File: config.mk
export PLATFORM = ihp-sg13g2
export DESIGN_NAME = mcycle_unit
export DESIGN_NICKNAME = d
export VERILOG_FILES = /design/src/rtl/mcycle_pkg.sv /design/src/rtl/mcycle_addsub.sv /design/src/rtl/mcycle_unit.sv
export SDC_FILE = /design/constraint.sdc
export NUM_CORES = 1
export LEC_CHECK = 0
export BUFFER_PORTS_ARGS = -buffer_cell sg13g2_buf_2
export CAP_MARGIN = 30
export CELL_PAD_IN_SITES_DETAIL_PLACEMENT = 0
export CELL_PAD_IN_SITES_GLOBAL_PLACEMENT = 1
export CORE_ASPECT_RATIO = 0.8
export CORE_MARGIN = 35
export CORE_UTILIZATION = 49
export CTS_BUF_LIST = sg13g2_buf_4 sg13g2_buf_8
export DETAILED_ROUTE_END_ITERATION = 12
export PLACE_DENSITY_LB_ADDON = 0.1
export SKIP_LAST_GASP = 1
export SLEW_MARGIN = 10
export SYNTH_ARGS = -nofsm -noshare
export SYNTH_HDL_FRONTEND = slang
export SYNTH_SLANG_ARGS = --single-unit
File: constraint.sdc
create_clock -name CLK -period 3.8 [get_ports CLK]
set_input_delay 0.76 -clock CLK [delete_from_list [all_inputs] [get_ports CLK]]
set_output_delay 0.76 -clock CLK [all_outputs]
set_load 0.05 [all_outputs]
File: src/rtl/mcycle_pkg.sv
// Shared definitions for the iterative multiply/divide unit.
// Holds the operation codes, the FSM state encoding and the counter sizing helper.
package mcycle_pkg;

    typedef enum logic [1:0] {
        OP_MUL  = 2'b00,
        OP_MULH = 2'b01,
        OP_DIV  = 2'b10,
        OP_REM  = 2'b11
    } op_e;

    typedef enum logic [2:0] {
        ST_IDLE = 3'd0,
        ST_PREP = 3'd1,
        ST_RUN  = 3'd2,
        ST_FIX  = 3'd3,
        ST_DONE = 3'd4
    } state_e;

    // Ceiling log2, used to size the iteration counter (holds WIDTH-1).
    function automatic int clog2(input int value);
        int result;
        int v;
        result = 0;
        v = value - 1;
        while (v > 0) begin
            result = result + 1;
            v = v >> 1;
        end
        return result;
    endfunction

endpackage

File: src/rtl/mcycle_addsub.sv
// N-bit adder/subtractor with carry out, shared by the multiply and divide steps.
// With sub=1 the carry out is 1 exactly when a >= b (unsigned, no borrow).
module mcycle_addsub #(
    parameter int N = 33
) (
    input  logic [N-1:0] a,
    input  logic [N-1:0] b,
    input  logic         sub,
    output logic [N-1:0] sum,
    output logic         cout
);

    logic [N-1:0] b_x;

    assign b_x         = sub ? ~b : b;
    assign {cout, sum} = {1'b0, a} + {1'b0, b_x} + {{N{1'b0}}, sub};

endmodule

File: src/rtl/mcycle_unit.sv
// Iterative multiply/divide unit: MUL, MULH, DIV, REM on signed or unsigned operands.
// Optional MCYCLE_EARLY_OUT_EN skips the iteration for zero multiply operands or a zero divisor.
module mcycle_unit
    import mcycle_pkg::*;
#(
    parameter int WIDTH = 32,
    parameter int TAG_W = 4
) (
    input  logic             CLK,
    input  logic             Reset,
    input  logic             Start,
    input  logic [1:0]       Op,
    input  logic             Signed,
    input  logic [WIDTH-1:0] Operand1,
    input  logic [WIDTH-1:0] Operand2,
    input  logic [TAG_W-1:0] TagIn,
    output logic [WIDTH-1:0] Result,
    output logic             Busy,
    output logic             Done,
    output logic [TAG_W-1:0] TagOut
);

    localparam int CNT_W = clog2(WIDTH);

    state_e             state;
    op_e                op_q;
    logic               signed_q;
    logic               neg_q;
    logic [WIDTH-1:0]   opa_q;   // multiplicand or divisor magnitude
    logic [WIDTH-1:0]   hi_q;    // product high half or partial remainder
    logic [WIDTH-1:0]   lo_q;    // multiplier/product low half or dividend/quotient
    logic [CNT_W-1:0]   count_q;

    logic               is_div;
    logic               sign1;
    logic               sign2;
    logic [WIDTH-1:0]   abs1;
    logic [WIDTH-1:0]   abs2;
    logic               early_out;

    logic [WIDTH:0]     as_a;
    logic [WIDTH:0]     as_b;
    logic [WIDTH:0]     as_sum;
    logic               as_cout;

    logic [WIDTH:0]     mul_acc;
    logic [WIDTH-1:0]   hi_next;
    logic [WIDTH-1:0]   lo_next;
    logic [2*WIDTH-1:0] prod_neg;
    logic [WIDTH-1:0]   fix_res;

    assign is_div = op_q[1];
    assign sign1  = signed_q & lo_q[WIDTH-1];
    assign sign2  = signed_q & opa_q[WIDTH-1];
    assign abs1   = sign1 ? -lo_q : lo_q;
    assign abs2   = sign2 ? -opa_q : opa_q;

`ifdef MCYCLE_EARLY_OUT_EN
    assign early_out = is_div ? (opa_q == '0) : ((lo_q == '0) || (opa_q == '0));
`else
    assign early_out = 1'b0;
`endif

    // Multiply adds the multiplicand to the high half; divide subtracts the divisor
    // from the left-shifted partial remainder.
    assign as_a = is_div ? {hi_q, lo_q[WIDTH-1]} : {1'b0, hi_q};
    assign as_b = {1'b0, opa_q};

    mcycle_addsub #(
        .N(WIDTH + 1)
    ) u_addsub (
        .a   (as_a),
        .b   (as_b),
        .sub (is_div),
        .sum (as_sum),
        .cout(as_cout)
    );

    // NOTE: every always_comb output gets a default first so no path leaves it unassigned (no latch).
    always_comb begin
        mul_acc = lo_q[0] ? as_sum : {1'b0, hi_q};
        hi_next = mul_acc[WIDTH:1];
        lo_next = {mul_acc[0], lo_q[WIDTH-1:1]};
        if (is_div) begin
            hi_next = as_cout ? as_sum[WIDTH-1:0] : as_a[WIDTH-1:0];
            lo_next = {lo_q[WIDTH-2:0], as_cout};
        end
    end

    assign prod_neg = -{hi_q, lo_q};

    always_comb begin
        fix_res = lo_q;
        case (op_q)
            OP_MUL:  fix_res = neg_q ? prod_neg[WIDTH-1:0] : lo_q;
            OP_MULH: fix_res = neg_q ? prod_neg[2*WIDTH-1:WIDTH] : hi_q;
            OP_DIV:  fix_res = neg_q ? -lo_q : lo_q;
            OP_REM:  fix_res = neg_q ? -hi_q : hi_q;
            default: fix_res = lo_q;
        endcase
    end

    // NOTE: sequential state uses non-blocking assignments so every register samples pre-edge values.
    always_ff @(posedge CLK or posedge Reset) begin
        if (Reset) begin
            state    <= ST_IDLE;
            op_q     <= OP_MUL;
            signed_q <= 1'b0;
            neg_q    <= 1'b0;
            opa_q    <= '0;
            hi_q     <= '0;
            lo_q     <= '0;
            count_q  <= '0;
            Result   <= '0;
            Busy     <= 1'b0;
            Done     <= 1'b0;
            TagOut   <= '0;
        end else begin
            Done <= 1'b0;
            case (state)
                ST_IDLE: begin
                    if (Start) begin
                        op_q     <= op_e'(Op);
                        signed_q <= Signed;
                        lo_q     <= Operand1;
                        opa_q    <= Operand2;
                        TagOut   <= TagIn;
                        Busy     <= 1'b1;
                        state    <= ST_PREP;
                    end
                end
                ST_PREP: begin
                    hi_q    <= '0;
                    count_q <= CNT_W'(WIDTH - 1);
                    if (is_div) begin
                        lo_q  <= abs1;
                        opa_q <= abs2;
                    end else begin
                        lo_q  <= abs2;
                        opa_q <= abs1;
                    end
                    // A zero divisor must yield an all-ones quotient, so it is never negated.
                    if (op_q == OP_DIV && opa_q == '0) begin
                        neg_q <= 1'b0;
                    end else if (op_q == OP_REM) begin
                        neg_q <= sign1;
                    end else begin
                        neg_q <= sign1 ^ sign2;
                    end
                    if (early_out) begin
                        // Preload the architectural answer and let FIX pass it through.
                        neg_q <= 1'b0;
                        if (is_div) begin
                            hi_q <= lo_q;
                            lo_q <= '1;
                        end else begin
                            lo_q <= '0;
                        end
                        state <= ST_FIX;
                    end else begin
                        state <= ST_RUN;
                    end
                end
                ST_RUN: begin
                    hi_q <= hi_next;
                    lo_q <= lo_next;
                    if (count_q == '0) begin
                        state <= ST_FIX;
                    end else begin
                        count_q <= count_q - 1'b1;
                    end
                end
                ST_FIX: begin
                    Result <= fix_res;
                    Busy   <= 1'b0;
                    Done   <= 1'b1;
                    state  <= ST_DONE;
                end
                ST_DONE: begin
                    state <= ST_IDLE;
                end
                default: begin
                    state <= ST_IDLE;
                end
            endcase
        end
    end

endmodule

## Word-level counts from Yosys, hierarchy flattened

Cells that the tools add are included.

| word-level totals | value |
|---|---|
| register bits | 146 |
| input bits | 74 |
| logic and storage cells | 77 |
| output and inout bits | 38 |
| bits in latches | 0 |
| bits in writable memories | 0 |
| ROM bits | 0 |
| memories | 0 |

| cells by class | value |
|---|---|
| divide/modulo/power cells | 0 |
| shift-type cells | 0 |
| order comparisons | 0 |
| reduce and logical (&&, ||, !) cells | 15 |
| bitwise logic cells | 4 |
| equality and inequality tests | 9 |
| $mul | 0 |
| $add $sub $neg | 7 |
| mux-type cells | 30 |

Operators with widths:

| cell | count |
|---|---|
| $mux 32 | 13 |
| $pmux 32 s2 | 2 |
| $pmux 32 s4 | 1 |
| $mux 33 | 3 |
| $neg 32->32 | 3 |
| $pmux 32 s3 | 1 |
| $neg 64->64 | 1 |
| $add 33x33->34 | 1 |
| $add 34x1->34 | 1 |
| $not 32->33 | 1 |
| $logic_not 32->1 | 1 |
| $pmux 3 s4 | 1 |
| $reduce_and 2->1 | 6 |
| $pmux 5 s2 | 1 |
| $eq 3x2->1 const B | 2 |
| $mux 3 | 2 |
| $ne 2x2->1 const B | 3 |
| $reduce_bool 2->1 | 3 |
| $logic_not 5->1 | 1 |
| $mux 5 | 1 |
| $sub 5x1->5 const B | 1 |
| $eq 2x2->1 const B | 2 |
| $mux 1 | 4 |
| $eq 3x1->1 const B | 1 |
| 8 further kinds | 9 |

## Logic depth before layout (Yosys ltp)

Gate-level depths: netlist of the first run.

| logic depth | value |
|---|---|
| depth after elaboration | 7 |
| gate-level depth with buffers | 19 |
| mapped depth without buffers | 12 |

## By module

A second synthesis of the first run with hierarchy kept.

| unflattened totals | value |
|---|---|
| cell total of the unflattened synthesis | 2511 |
| area total of the unflattened synthesis | 31069.0 um2 |

Modules (own cells, without submodules):

| module | seq. area each (um2) | area each (um2) | times used | cells an instance |
|---|---|---|---|---|
| mcycle_unit | 7152.4 | 23747.1 | 1 | 1793 |
| mcycle_addsub | 0.0 | 7321.9 | 1 | 718 |

## Worst setup path before layout of the first run

OpenSTA, ideal clock, no wires.

| path | value |
|---|---|
| path type | reg-to-reg |
| start point | register lo_q[1] |
| end point | register Result[3] |
| arrival time | 2.157 ns |
| path buffers | 7 |
| setup slack | 1.524 ns |
| period minus slack after synthesis | 2.276 ns |
| data required time | 3.681 ns |
| cell stages (with the launch flop) | 20 |
| setup time | 0.119 ns |
| cell sequence | dfrbpq_1 buf_8 or4_1 buf_4 nor4_2 nand4_1 buf_4 or3_1 or2_1 buf_4 or3_1 buf_4 nor3_2 a21oi_2 buf_8 buf_16 a21oi_2 xor2_1 a21oi_1 a21o_1 |

| on the way | value |
|---|---|
| longest elaborated chain between the ends | 3 |
| elaborated cells between the ends (all ways) | 6 |
| classes of those cells | add/sub: 2; mux: 4 |

Ends and longest elaborated chain:

| item | line | source |
|---|---|---|
| from (decl) | mcycle_unit.sv:31 | `logic [WIDTH-1:0] lo_q;` |
| from (signal assigned) | mcycle_unit.sv:125 | `lo_q <= Operand1;` |
| from (signal assigned) | mcycle_unit.sv:136 | `lo_q <= abs1;` |
| from (signal assigned) | mcycle_unit.sv:139 | `lo_q <= abs2;` |
| $neg 64->64 / $neg 32->32 (equally long branches) | mcycle_unit.sv:90, mcycle_unit.sv:97 |  |
| $mux 32 (on tied branches) | mcycle_unit.sv:96, mcycle_unit.sv:95, mcycle_unit.sv:97 |  |
| $pmux 32 s4 * | mcycle_unit.sv:94 | `case (op_q)` |
| to (signal assigned) | mcycle_unit.sv:174 | `Result <= fix_res;` |
| to (decl) | mcycle_unit.sv:17 | `output logic [WIDTH-1:0] Result,` |

Every way passes the cells marked *; elsewhere a longest branch is shown, timed or not.
A chain may end at the register's enable or synchronous reset.

## Worst setup path in the final report of the first run

| path | value |
|---|---|
| start point | register op_q[1] |
| end point | register hi_q[16] |

| on the way | value |
|---|---|
| longest elaborated chain between the ends | 6 |
| elaborated cells between the ends (all ways) | 8 |
| classes of those cells | add/sub: 2; mux: 6 |

Ends and longest elaborated chain:

| item | line | source |
|---|---|---|
| from (decl) | mcycle_unit.sv:26 | `op_e op_q;` |
| from (signal assigned) | mcycle_unit.sv:123 | `op_q <= op_e'(Op);` |
| $mux 33 (on tied branches) | mcycle_unit.sv:66, mcycle_addsub.sv:15 |  |
| $add 33x33->34 | mcycle_addsub.sv:16 | `assign {cout, sum} = {1'b0, a} + {1'b0, b_x} + {{N{1'b0}}, sub};` |
| $add 34x1->34 | mcycle_addsub.sv:16 |  |
| $mux 33 / $mux 32 (equally long branches) | mcycle_unit.sv:81, mcycle_unit.sv:85 |  |
| $mux 32 * | mcycle_unit.sv:84 | `if (is_div) begin` |
| $pmux 32 s2 * | mcycle_unit.sv:120 | `case (state)` |
| to (signal assigned) | mcycle_unit.sv:154 | `hi_q <= lo_q;` |
| to (signal assigned) | mcycle_unit.sv:165 | `hi_q <= hi_next;` |
| to (decl) | mcycle_unit.sv:30 | `logic [WIDTH-1:0] hi_q;` |

Marked as above.

==> flow_metrics.tcl, run 1 <==
set metrics [dict create \
    ir_drop_mv 10.7 \
    synthTopCellsByCount "o21ai_1 (293), nand2_1 (208), buf_1 (206)" \
    synth-simple-area-share_pct 22.9 \
    syn-num-nets 2265 \
    drtIter0Drc 1006 \
    arrival_ns 3.44 \
    path_clk_slew_ns 0.03 \
    port_buffers 111 \
    fin_nets 2392 \
    max_cap_viol_count 0 \
    dr_wl_metal4_mm 3.15 \
    cts_resized 0 \
    post-synth-top-count-cell "o21ai_1" \
    rsz0062_at_grt "no" \
    wl_mm 74.9 \
    fillCellCount 3355 \
    start_kind "register" \
    fin_total_pwr_mw 12.4 \
    synth_area_per_cell_um2 12.4 \
    grt.total_usage_pct 10.0 \
    fmax_ghz 0.307 \
    maxUsedRoutingLayer "Metal5" \
    ant_nets 0 \
    ys_top_cells_by_area "dfrbpq_1 (26%), o21ai_1 (9.8%), xnor2_1 (7.9%)" \
    cts-buffers-inserted 49 \
    crit_top_cell "buf_1" \
    synth_flop_cell "dfrbpq_1" \
    nWellTaps 0 \
    syn_to_final_growth_pct 5.55 \
    dieHeight_um 281 \
    floorplan.initialDensity_pct 49.7 \
    grt_pass1_vias 15400 \
    setup_viol_count_final 0 \
    placed_area_um2 27500 \
    stdcell_count 2330 \
    required_ns 3.99 \
    viasPerCell 6.78 \
    path_max_fanout 8 \
    synth.largest_area_cell "dfrbpq_1" \
    dp.cells 2267 \
    dieArea_um2 93700 \
    cts_tree "done" \
    root_buffer "buf_8" \
    drv_fanout 1 \
    multiInputGateArea_um2 17000 \
    fin_crit_ns 3.26 \
    metal2_length_mm 37.5 \
    ys_types 34 \
    cts_setup_buffers 0 \
    die_x_um 334 \
    power.density_nw_per_um2 431 \
    end_kind "register" \
    worst_pin_slew_ns 0.533 \
    pre_cts_ws_ns 0.622 \
    n_antenna_cell 0 \
    fin_setup_tns_ns 0 \
    cp_slowest_cell "o21ai_1" \
    rr_worst_depth 20 \
    fin_area_um2 28800 \
    synth_comb_area_leader "compound AO/OA/AOI/OAI gates" \
    hold_ws_ns 0.280 \
    cp_top_family "buffers and inverters" \
    synth_area_um2 27300 \
    layout-drive-gt1-share_pct 8.54 \
    clk_path_buf_depth 3 \
    hold_end "Result[15]" \
    synth_top_area_share_pct 26.2 \
    synth-seq-area-share_pct 26.2 \
    synth_mux_area_share_pct 3.26 \
    clkSinkCount 146 \
    slowest_delay_ns 0.40 \
    hp-class "reg2reg" \
    grt_max_degree 17 \
    worst_slack_ns 0.544 \
    cts_hold_buf 0 \
    synth-xor-area-share_pct 10.5 \
    gr-total-overflow 0 \
    total_leakage_power_nw 1740 \
    register_area_um2 7150 \
    drc 0 \
    r2r-end "hi_q[16]" \
    synth_compound_area_share_pct 25.7 \
    metal3_length_mm 34.2 \
    maxSlewHeadroom_pct 78.7 \
    failed_checks "fanout limit" \
    gp_congestion 0.527 \
    yosys_warnings 1 \
    hp-start "Result[15]" \
    drv_slew 0 \
    routedWlPerCell_um 32.1 \
    boundaryPins 112 \
    rrSetupSlack_ns 0.54 \
    worstSkewPairLatency_ns 0.32 \
    timing.rr.start "op_q[1]" \
    antenna_found_initial 0 \
    holdPathStages 2 \
    ys_seq_elements 146 \
    critPathBufInv 10 \
    hpwl_mm 61.1 \
    post-route-period-util_pct 85.7 \
    rows 55 \
    vias 15800 \
    worstSetupPathType "reg2reg" \
    final-hold-violation-count 0 \
    core_um2 54800 \
    crit_chain "buf_1, buf_1, buf_1, buf_1, buf_1, buf_1, buf_1, nor2b_1, a21oi_1, xor2_1, or2_1, inv_1, a21oi_1, o21ai_1, o21ai_1, buf_2, buf_1, nor2_1, a21oi_1, o21ai_1" \
    h-tree-depth 5 \
    grt_pass1_wl_mm 112 \
    synthCells 2191 \
    final_util_pct 52.5 \
    first_pass_iters 4 \
    fin_worst_skew_ns 0.00975 \
    status "finished, violations left" \
]
-- worst reg2reg max path: stages (launching register included) --
cell,delay [ns]
dfrbpq_1,0.26
buf_1,0.17
buf_1,0.16
buf_1,0.17
buf_1,0.17
buf_1,0.18
buf_1,0.18
buf_1,0.19
nor2b_1,0.08
a21oi_1,0.10
xor2_1,0.16
or2_1,0.10
inv_1,0.05
a21oi_1,0.07
o21ai_1,0.10
o21ai_1,0.40
buf_2,0.26
buf_1,0.13
nor2_1,0.05
a21oi_1,0.08
o21ai_1,0.06
-- cell type report --
| type | instances | share of cell area, % |
|---|---|---|
| multi-input combinational | 1663 | 59.1 |
| sequential | 146 | 24.9 |
| timing repair buffer | 373 | 10.1 |
| clock buffer | 49 | 4.02 |
| inverter | 85 | 1.61 |
| clock inverter | 14 | 0.265 |
-- registers in the layout (all words and copies together) (netlist names), 2 cells and up --
name     count
Result      32
hi_q        32
lo_q        32
opa_q       32
count_q      5
TagOut       4
state        3
op_q         2
-- worst max-delay path by stage --
stage,depth (start not counted),to,start
2_1_floorplan,1,Busy,Reset
3_3_place_gp,18,hi_q[16],op_q[1]
3_5_place_dp,20,hi_q[16],op_q[1]
4_1_cts,17,hi_q[16],op_q[1]
5_1_grt,17,hi_q[16],op_q[1]
6_report,20,hi_q[16],op_q[1]
-- cells in the final DEF (no fill, tap or decap), types with 31 or more instances in the layout --
cell type  netlist  routed
a21o_1          46      46
a21oi_1        173     173
a221oi_1        65      65
a22oi_1         83      83
and2_1          47      47
buf_1          206     258
buf_2           63     115
buf_8           11      49
dfrbpq_1       146     146
inv_1           85      99
mux2_1          49      49
nand2_1        208     208
nand2b_1        52      52
nor2_1         177     177
nor2b_1         52      52
nor3_1          49      49
o21ai_1        293     293
or2_1           31      31
xnor2_1        149     149
xor2_1          48      48
-- logic make-up (layout without fill, tap and decap cells) --
group,after synthesis,in the layout
AND/OR/NAND/NOR,733,733
AO/OA/AOI/OAI,684,684
buffers and inverters,382,521
XOR/XNOR,197,197
flip-flops,146,146
multiplexers,49,49
-- where the power goes --
part	switching [mW]	internal [mW]
clock	0.553	0.955
combinational	4.62	2.70
sequential	0.531	3.03
-- layer usage --
layer | up-vias | track usage [%]
Metal5 | - | 0
Metal3 | 531 | 16.7
Metal1 | 7804 | -
Metal4 | 12 | 0.163
Metal2 | 7439 | 24.0
Power figures use the tool's default switching activity.
==> run 2, diff against run 1 <==
Settings changed: BUFFER_PORTS_ARGS -buffer_cell sg13g2_buf_2 to not set, CORE_UTILIZATION 49 to 51, DONT_BUFFER_PORTS set to 1, GPL_TIMING_DRIVEN set to 0, RECOVER_POWER set to 50.
==> flow_metrics.tcl, run 2 (synthesis gave the netlist of run 1 again) <==
set metrics [dict create \
    status "finished, violations left" \
    failed_checks "fanout limit" \
    vias 17800 \
    fillCellCount 2987 \
    setup_viol_count_final 0 \
    worst_pin_slew_ns 0.607 \
    hp-class "reg2reg" \
    drc 0 \
    rsz0062_at_grt "no" \
    final_cell_mix "buf_1 (378), o21ai_1 (293), nand2_1 (208)" \
    routedWlPerCell_um 40.3 \
    cts_hold_buf 0 \
    fin_nets 2522 \
    hpwl_mm 82.9 \
    path_max_fanout 8 \
    final-hold-violation-count 0 \
    h-tree-depth 5 \
    pre_cts_ws_ns -1.36 \
    grt_pass1_vias 16700 \
    grt_max_degree 17 \
    worstSetupPathType "reg2reg" \
    ant_nets 0 \
    viasPerCell 7.24 \
    dieArea_um2 90900 \
    end_kind "register" \
    crit_top_cell "buf_1" \
    drv_fanout 1 \
    grt_pass1_wl_mm 139 \
    layout_commonest_cell "buf_1" \
    fin_area_um2 30100 \
    crit_chain "buf_8, buf_2, inv_1, buf_2, buf_1, buf_2, buf_1, buf_1, buf_1, buf_1, buf_2, buf_1, buf_1, buf_1, buf_1, o21ai_1, a22oi_1, o21ai_1" \
    path_clk_slew_ns 0.03 \
    floorplan.initialDensity_pct 52.7 \
    cts_setup_buffers 0 \
    gr-total-overflow 0 \
    required_ns 3.97 \
    cp_slowest_cell "buf_1" \
    n_antenna_cell 0 \
    wl_mm 99.2 \
    rows 53 \
    root_buffer "buf_8" \
    dieHeight_um 277 \
    max_cap_viol_count 0 \
    worst_slack_ns 0.00792 \
    slowest_delay_ns 0.36 \
    cts_resized 34 \
    total_leakage_power_nw 1500 \
    layout-drive-gt1-share_pct 8.50 \
    post-route-period-util_pct 99.8 \
    drv_slew 0 \
    final_util_pct 58.2 \
    core_um2 51700 \
    clkSinkCount 146 \
    port_buffers 0 \
    nWellTaps 0 \
    drtIter0Drc 1560 \
    placed_area_um2 28700 \
    power.density_nw_per_um2 460 \
    worstSkewPairLatency_ns 0.31 \
    die_x_um 328 \
    first_pass_iters 5 \
    clk_path_buf_depth 3 \
    cts_tree "done" \
    fin_worst_skew_ns 0.00949 \
    boundaryPins 112 \
    maxSlewHeadroom_pct 75.8 \
    grt.total_usage_pct 13.8 \
    arrival_ns 3.96 \
    antenna_found_initial 0 \
    start_kind "register" \
    fin_total_pwr_mw 13.9 \
    syn_to_final_growth_pct 10.5 \
    fin_crit_ns 3.79 \
    fmax_ghz 0.264 \
    cts-buffers-inserted 49 \
    gp_congestion 0.571 \
    ir_drop_mv 15.2 \
]
-- run 2: final cells by class --
type | count | area [µm²] | area share [%]
Clock inverter | 14 | 76.2 | 0.253
Clock buffer | 49 | 1160 | 3.84
Buffer | 297 | 2640 | 8.78
Multi-Input combinational cell | 1663 | 17000 | 56.5
Inverter | 85 | 463 | 1.54
Sequential cell | 146 | 7150 | 23.8
Timing Repair Buffer | 206 | 1610 | 5.35
-- run 2: worst paths after layout --
kind,slack [ns],endpoint,cells past startpoint,from
worst max-delay path,0.008,lo_q[6],18,op_q[1]
worst min-delay path,0.30,count_q[1],1,count_q[1]
worst max register to register,0.008,lo_q[6],18,op_q[1]
worst min register to register,0.30,count_q[1],1,count_q[1]
max in group asynchronous,2.06,Result[6],5,Reset
min in group asynchronous,0.95,hi_q[31],2,Reset
-- run 2: metrics by stage --
stage / hold slack, ns / cells / setup TNS (ns)
final: 0.298 / 2460 / 0
after global routing: 0.315 / 2460 / 0
after CTS: 0.304 / 2460 / 0
after detailed placement: 0.294 / 2397 / -90.75
after global placement: 0.294 / 2191 / -112.61
after floorplan: 0.272 / 2191 / 0
-- run 2: layer usage --
metal   vias up  routed length [µm]  global-route usage [%]
Metal1     8084                   -                       -
Metal2     8336               39100                    28.7
Metal3     1254               47900                    24.6
Metal4      148                9500                    1.25
Metal5        -                2770                    1.02
-- run 2: power breakdown --
part	internal, mW	switching, mW
registers	3.03	0.448
logic	3.15	5.69
clock network	0.956	0.590
-- run 2: critical path, delay by kind of cell, from the launching register on --
| kind | cells | cell delay, ns |
|---|---|---|
| AOI/OAI and AO/OA | 3 | 0.36 |
| buffers and inverters | 15 | 3.08 |
| DFF | 1 | 0.19 |
